[config.mk]
export PLATFORM = ihp-sg13g2
export DESIGN_NAME = sd_sector_writer
export DESIGN_NICKNAME = d
export VERILOG_FILES = /design/src/rtl/sd_pkg.sv /design/src/rtl/sd_byte_stage.sv /design/src/rtl/sd_sector_writer.sv
export SDC_FILE = /design/constraint.sdc
export NUM_CORES = 1
export LEC_CHECK = 0
export BUFFER_PORTS_ARGS = -buffer_cell sg13g2_buf_2
export CAP_MARGIN = 20
export CORE_ASPECT_RATIO = 1.5
export CORE_MARGIN = 22
export CORE_UTILIZATION = 52
export CTS_BUF_LIST = sg13g2_buf_2
export DETAILED_ROUTE_END_ITERATION = 8
export PLACE_DENSITY = 0.85
export SETUP_SLACK_MARGIN = 0.02
export SLEW_MARGIN = 5
export SYNTH_ARGS = -nofsm -noshare
export SYNTH_HDL_FRONTEND = slang
export SYNTH_SLANG_ARGS = --single-unit
[constraint.sdc]
create_clock -name clk_25mhz -period 1.9 [get_ports clk_25mhz]
set_clock_uncertainty 0.05 [all_clocks]
set_input_delay 0.475 -clock clk_25mhz [delete_from_list [all_inputs] [get_ports clk_25mhz]]
set_output_delay 0.475 -clock clk_25mhz [all_outputs]
set_load 0.1 [all_outputs]
[src/rtl/sd_pkg.sv]
// Shared types and constants for the SD sector writer: default sector size,
// counter widths, FSM state encoding and the byte sent when the source runs dry.
package sd_pkg;

  localparam int unsigned SECTOR_BYTES_DEF = 512;
  localparam int unsigned BYTE_CNT_W       = 10;
  localparam int unsigned SECTOR_IDX_W     = 16;
  localparam logic [7:0]  UNDERRUN_PAD     = 8'h00;

  typedef enum logic [2:0] {
    S_IDLE,
    S_WAIT_RDY,
    S_ISSUE,
    S_STREAM,
    S_DRAIN,
    S_NEXT,
    S_FAIL
  } state_t;

endpackage

[src/rtl/sd_byte_stage.sv]
// One-byte holding register between the source stream and the SD controller.
// Refills in the same cycle the controller consumes, so streaming has no bubbles.
module sd_byte_stage
  import sd_pkg::*;
(
  input  logic       clk,
  input  logic       reset,
  input  logic       fill_en,
  input  logic       consume,
  input  logic [7:0] in_data,
  input  logic       in_valid,
  output logic       in_ready,
  output logic [7:0] hold_data,
  output logic       hold_full
);

  assign in_ready = fill_en && (!hold_full || consume);

  // An emptied register reads as the pad byte so an underrun sends 0x00.
  always_ff @(posedge clk) begin
    if (reset) begin
      hold_full <= 1'b0;
      hold_data <= UNDERRUN_PAD;
    end else if (in_valid && in_ready) begin
      hold_full <= 1'b1;
      hold_data <= in_data;
    end else if (consume) begin
      hold_full <= 1'b0;
      hold_data <= UNDERRUN_PAD;
    end
  end

endmodule

[src/rtl/sd_sector_writer.sv]
// Streams a byte source into consecutive SD sectors through a write controller.
// Optional sd_ready watchdog: define SD_SECTOR_WRITER_TIMEOUT_EN.
module sd_sector_writer
  import sd_pkg::*;
#(
  parameter int unsigned SECTOR_BYTES   = SECTOR_BYTES_DEF,
  parameter int unsigned TIMEOUT_CYCLES = 16777216
) (
  input  logic        clk_25mhz,
  input  logic        reset,
  input  logic        start,
  input  logic [31:0] base_addr,
  input  logic [15:0] num_sectors,
  input  logic [7:0]  in_data,
  input  logic        in_valid,
  output logic        in_ready,
  output logic        sd_wr,
  output logic [7:0]  sd_din,
  output logic [31:0] sd_addr,
  input  logic        sd_ready,
  input  logic        sd_ready_for_next_byte,
  output logic        busy,
  output logic        done,
  output logic        underrun,
  output logic        error
);

  localparam logic [BYTE_CNT_W-1:0] BYTE_LAST     = BYTE_CNT_W'(SECTOR_BYTES - 1);
  localparam logic [31:0]           SECTOR_STRIDE = 32'(SECTOR_BYTES);

  if (SECTOR_BYTES < 2 || SECTOR_BYTES >= (1 << BYTE_CNT_W) || TIMEOUT_CYCLES < 2) begin : g_param_chk
    $error("sd_sector_writer: unsupported SECTOR_BYTES or TIMEOUT_CYCLES");
  end

  state_t                  state;
  logic [SECTOR_IDX_W-1:0] sector_idx;
  logic [SECTOR_IDX_W-1:0] num_lat;
  logic [BYTE_CNT_W-1:0]   byte_cnt;
  logic                    hold_full;
  logic                    consume;
  logic                    last_byte;
  logic                    last_sector;
  logic                    fill_en;

  assign consume     = (state == S_STREAM) && sd_ready_for_next_byte;
  assign last_byte   = (byte_cnt == BYTE_LAST);
  assign last_sector = (sector_idx == num_lat - SECTOR_IDX_W'(1));

  // Prefetch before streaming; never pull a byte past the end of the transfer.
  assign fill_en = !reset && ((state == S_WAIT_RDY) || (state == S_ISSUE) ||
                   ((state == S_STREAM) && !(consume && last_byte && last_sector)));

  sd_byte_stage u_stage (
    .clk       (clk_25mhz),
    .reset     (reset),
    .fill_en   (fill_en),
    .consume   (consume),
    .in_data   (in_data),
    .in_valid  (in_valid),
    .in_ready  (in_ready),
    .hold_data (sd_din),
    .hold_full (hold_full)
  );

`ifdef SD_SECTOR_WRITER_TIMEOUT_EN
  localparam int unsigned      TMO_W    = $clog2(TIMEOUT_CYCLES) + 1;
  localparam logic [TMO_W-1:0] TMO_LAST = TMO_W'(TIMEOUT_CYCLES - 1);

  logic [TMO_W-1:0] tmo_cnt;
  logic             tmo_run;
  logic             tmo_leave;
  logic             tmo_hit;
  logic             error_q;

  assign tmo_run   = state inside {S_WAIT_RDY, S_ISSUE, S_DRAIN};
  assign tmo_leave = ((state == S_WAIT_RDY) || (state == S_DRAIN)) ? sd_ready
                                                                   : ((state == S_ISSUE) && !sd_ready);
  assign tmo_hit   = tmo_run && !tmo_leave && (tmo_cnt == TMO_LAST);

  // Watchdog restarts on every state change.
  always_ff @(posedge clk_25mhz) begin
    if (reset || !tmo_run || tmo_leave) tmo_cnt <= '0;
    else                                tmo_cnt <= tmo_cnt + TMO_W'(1);
  end

  assign error = error_q;
`else
  assign error = 1'b0;
`endif

  always_ff @(posedge clk_25mhz) begin
    if (reset) begin
      state      <= S_IDLE;
      sector_idx <= '0;
      num_lat    <= '0;
      byte_cnt   <= '0;
      sd_wr      <= 1'b0;
      sd_addr    <= '0;
      busy       <= 1'b0;
      done       <= 1'b0;
      underrun   <= 1'b0;
`ifdef SD_SECTOR_WRITER_TIMEOUT_EN
      error_q    <= 1'b0;
`endif
    end else begin
      done <= 1'b0;
      if (consume && !hold_full) underrun <= 1'b1;

      case (state)
        S_IDLE: begin
          if (start) begin
            underrun <= 1'b0;
            if (num_sectors != '0) begin
              num_lat    <= num_sectors;
              sector_idx <= '0;
              sd_addr    <= base_addr;
              busy       <= 1'b1;
              state      <= S_WAIT_RDY;
            end else begin
              done <= 1'b1;
            end
          end
        end
        S_WAIT_RDY: begin
          if (sd_ready) begin
            sd_wr <= 1'b1;
            state <= S_ISSUE;
          end
        end
        S_ISSUE: begin
          if (!sd_ready) begin
            sd_wr    <= 1'b0;
            byte_cnt <= '0;
            state    <= S_STREAM;
          end
        end
        S_STREAM: begin
          if (consume) begin
            byte_cnt <= byte_cnt + BYTE_CNT_W'(1);
            if (last_byte) state <= S_DRAIN;
          end
        end
        S_DRAIN: begin
          if (sd_ready) state <= S_NEXT;
        end
        S_NEXT: begin
          sector_idx <= sector_idx + SECTOR_IDX_W'(1);
          if (last_sector) begin
            done  <= 1'b1;
            busy  <= 1'b0;
            state <= S_IDLE;
          end else begin
            sd_addr <= sd_addr + SECTOR_STRIDE;
            state   <= S_WAIT_RDY;
          end
        end
        default: begin
          sd_wr <= 1'b0;
          busy  <= 1'b0;
        end
      endcase

`ifdef SD_SECTOR_WRITER_TIMEOUT_EN
      if (tmo_hit) begin
        state   <= S_FAIL;
        sd_wr   <= 1'b0;
        busy    <= 1'b0;
        error_q <= 1'b1;
      end
`endif
    end
  end

endmodule

==> results.md <==
- The terminus of the critical flop-to-flop path is u_stage.hold_data[0].
- The worst reg-to-reg path cell count is 12.
- For the pin with the worst max-slew slack, the measured transition is roughly 0.33 ns.
- Compared with the post-synthesis result, the final layout area differs by 24.1%.
- The library cell appearing most often on the critical path is or4_1.
- For the worst-skew pair, the clock arrives at the later sink with an insertion delay of between 0.3 and 0.4 ns.
- The top fanout value on the critical path is 4.
- The remaining max-slew budget at the tightest pin is 0.869.
- Power spread over the standard cell area amounts to 357 mW/mm^2.
- By area, the combinational part of the netlist is dominated by simple AND/OR/NAND/NOR gates.
- Setup slack on the worst reg-to-reg path comes out at -0.24 ns.
- The required time at the endpoint of the critical path is 1.37 ns.
- The number of vias per cell after detailed routing is roughly 5.6.
- The number of search-and-repair iterations in the first detailed-routing pass is 4.
- The total clock buffers created by CTS is 17.
- The final-report setup violation count is 30.
- The start of the worst register-to-register path is num_lat[1].
- The end of the worst hold path is u_stage.hold_full.
- In this run the horizontal extent of the chip is 157 um.
- The number of hold violations in the final report was 0.
- The detail route stage leaves a number of antenna-violating nets equal to 0.
- Max-cap violations in this run came to 0.
- The worst hold path cell count is 2.
- The worst setup path is captured at an output pin.
- The synthesized flop and latch total is 90.
- The number of standard-cell rows in the floorplan is 44.
- The number of antenna violations at the first check in global routing came to 0.
- The post-detailed-placement half-perimeter wirelength is 16.9 mm.
- The placeable core region is 0.0188 mm^2.
- The class of the tightest hold or removal check is primary input to flop.
- The relative contribution of the clock network to total power is 0.156.
- The share of layout cells above drive strength 1 is 0.189.
- TritonCTS built the clock tree.
- The number of max-fanout violations in the final report is 1.
- Of the total power, the share spent switching nets is 0.256.
- After global routing the overflow that remains totals 0.
- Of the total synthesized cell area, the portion taken by AND, OR, NAND and NOR gates is 0.287.
- The overall track demand over capacity in global routing is 0.0873.
- The leading cell type in the layout, fill and taps excluded is buf_2.
- 0 antenna diodes ended up in the layout.
- Of the synthesized area, sequential elements account for 0.443.
- The signal on the critical path passes through nor4_2 > buf_1 > xor2_1 > a221oi_1 > or4_1 > or4_1 > or2_1 > nor2_2 > nor3_2 > buf_16.
- The checks that failed: max-fanout violations, negative setup slack.
- Data on the critical path arrives at its endpoint at 1.90 ns.
- The number of design-rule violations left by the first detailed-router iteration is 370.
- The chip height is 213 um.
- The critical path start-end classification is flop to output pin.
- For this design, the sink count on the clock tree is 90.
- The portion of synthesized area spent on multiplexers is 0.0328.
- The time the worst path needs with I/O delays and setup is 2.42 ns.
- The synthesized instance count is ~660.
- The leading area contributor after synthesis is dfrbpq_1.
- For this design the static power due to leakage is around 0.45 uW.
- In the post-synthesis netlist, the biggest area contributors are dfrbpq_1 44%, nand2_1 6.8%, a21oi_1 5.3%.
- Detailed routing inserted a total of 5253 vias.
- The portion of the clock cycle consumed by the worst path in the final layout is 1.28.
- The full die area is roughly 0.034 mm^2.
- The power share of the sequential group is 0.627.
- In the routed design, unresolved DRC markers number 0.
- After layout, the worst setup slack is -0.524 ns.
- The starting density of the core is 0.531.
- The number of distinct standard cells referenced by the synthesized netlist is 33.
- The number of global-route vias before repair is 5175.
- The most frequently used flop master after synthesis is dfrbpq_1.
- The type of element launching the critical path is a flop.
- The number of nets at the end of the flow is 983.
- The startpoint of the tightest hold check path is reset.
- The design received a total of 0 well taps at floorplan.
- For this run, the share of the core covered by cells in the final layout is 0.659.
- The final count of pins violating max slew is 0.
- The first global-routing pass estimated 33.0 mm of wire.
- In the layout the commonest cells are 140 x buf_2, 92 x nand2_1, 90 x tiehi.
- Each instance of the synthesized netlist takes up on average 15.1 um^2.
- In this run the clock root is driven by a buf_2.
- The share of synthesized area in the top cell type comes to 0.443.
- The clock passes through at most 2 buffers.
- The pin count of the biggest net entering global routing is 17.
- Across the VDD grid, the largest voltage drop is between 3000 and 4000 uV.
- The run finished, with violations left.
- The synthesized netlist occupies a cell area of between 0.009 and 0.01 mm^2.
- The largest single stage delay on the critical path is 0.22 ns.
- The switching power is around 1100 uW.
- Of the total power, combinational logic draws 0.217.
- The mean routed wirelength per cell is 22.4 um.
- Buffers placed on the I/O ports in this run total between 100 and 150.
- Of the total synthesized cell area, the portion taken by XOR and XNOR cells is 0.0408.
- The internal power contribution is ~3300 uW.
- The number of top-level pins is 108.
- Setup repair after global routing could not meet its margin everywhere.
- The H-tree generated during clock tree synthesis spans 4 levels.
- Across all hold checks on the routed design, the worst slack comes to approximately 0.22 ns.
- The count of hold-fix buffers inserted at cts is 0.
- After clock tree synthesis, the clock-pin slew on the worst setup and hold paths is 0.08 ns.
- The total negative slack is -5.02 ns.
- The synthesized-area fraction occupied by ao, oa, aoi and oai cells is 0.136.
- On the critical path, the stage with the largest delay is an instance of nor4_2.
- For this run, the number of Yosys warnings is 1.
- The design draws roughly 4400 uW.
- At the end of routability-driven placement, the weighted congestion stood at ~0.55.
- Based on the critical path, the design can be clocked at up to 412 MHz.
- The wire length after detailed routing is ~21 mm.
-- synth_stat cells, types with 13 or more instances --
library cell and number:
nor2_1 52, or2_1 16, xnor2_1 14, and3_1 27, xor2_1 14, nand2_1 93
mux2_1 18, nor3_1 26, a221oi_1 26, buf_1 45, nor4_1 13, dfrbpq_1 90
a21oi_1 58, and2_1 23, inv_1 25, o21ai_1 34
-- layout make-up --
cell class / instances / area, um^2
inverter: 25 / 136
clock buffer: 25 / 227
timing repair buffer: 205 / 1890
sequential: 90 / 4430
tie: 91 / 660
clock inverter: 6 / 32.7
multi-input combinational: 491 / 4980
fill: 1003 / 6400
-- power by group through the flow --
stage | Combinational, uW | Clock, uW | Sequential, uW
6_report | 959 | 687 | 2760
5_1_grt | 1030 | 790 | 2770
4_1_cts | 931 | 705 | 2760
3_5_place_dp | 914 | 0 | 2820
3_3_place_gp | 905 | 0 | 2820
2_1_floorplan | 388 | 0 | 3080
-- per-layer routing --
metal,GRT usage,routed length (um),vias up,part of all wire
Metal2,0.236,11500,2293,0.55
Metal5,0,0,-,0
Metal3,0.125,8480,159,0.41
Metal1,-,-,2801,-
Metal4,0.000688,841,0,0.040
-- logic make-up after synthesis --
group                     count (synthesis)
and+or+nand+nor                         315
AOI/OAI and AO/OA                       130
DFF                                      90
buffers and inverters                    78
xor gates and xnor gates                 28
muxes                                    18
other                                     2
-- registers in the layout, indices dropped and copies added, names as in the netlist --
register,cells
busy,1
byte_cnt,10
done,1
num_lat,16
sd_addr,32
sd_wr,1
sector_idx,16
state,3
u_stage.hold_data,8
u_stage.hold_full,1
underrun,1
-- through the flow --
stage | instances | worst slack (ns) | instance area [um^2]
floorplan | 750 | -0.479 | 10700
global placement | 895 | -0.147 | 11900
detailed placement | 895 | -0.142 | 11900
CTS | 928 | -0.526 | 12200
global route | 933 | -0.656 | 12400
finish | 933 | -0.524 | 12400
-- what timing repair did --
item	4_1_cts	5_1_grt
pin swaps	7	10
endpoints found under the setup margin	32	36
setup buffers	2	6
resized for setup	6	12
-- worst max path at each step --
stage               start                    to  slack (ns)  cells past startpoint
6_report       num_lat[1]              in_ready       -0.52                     10
5_1_grt        num_lat[1]              in_ready       -0.66                     10
4_1_cts        num_lat[3]              in_ready       -0.53                     10
3_5_place_dp   num_lat[1]  u_stage.hold_data[0]       -0.14                     11
3_3_place_gp   num_lat[1]  u_stage.hold_data[5]       -0.15                     11
2_1_floorplan  num_lat[1]              in_ready       -0.48                     12
-- worst max-delay path: cells and delay by family (launching register included) --
family / cells / cell delay [ns]
and+or+nand+nor: 6 / 0.93
DFF: 1 / 0.21
buffers and inverters: 2 / 0.23
xor gates and xnor gates: 1 / 0.10
AOI/OAI and AO/OA: 1 / 0.08
(Power assumes the default switching activity.)
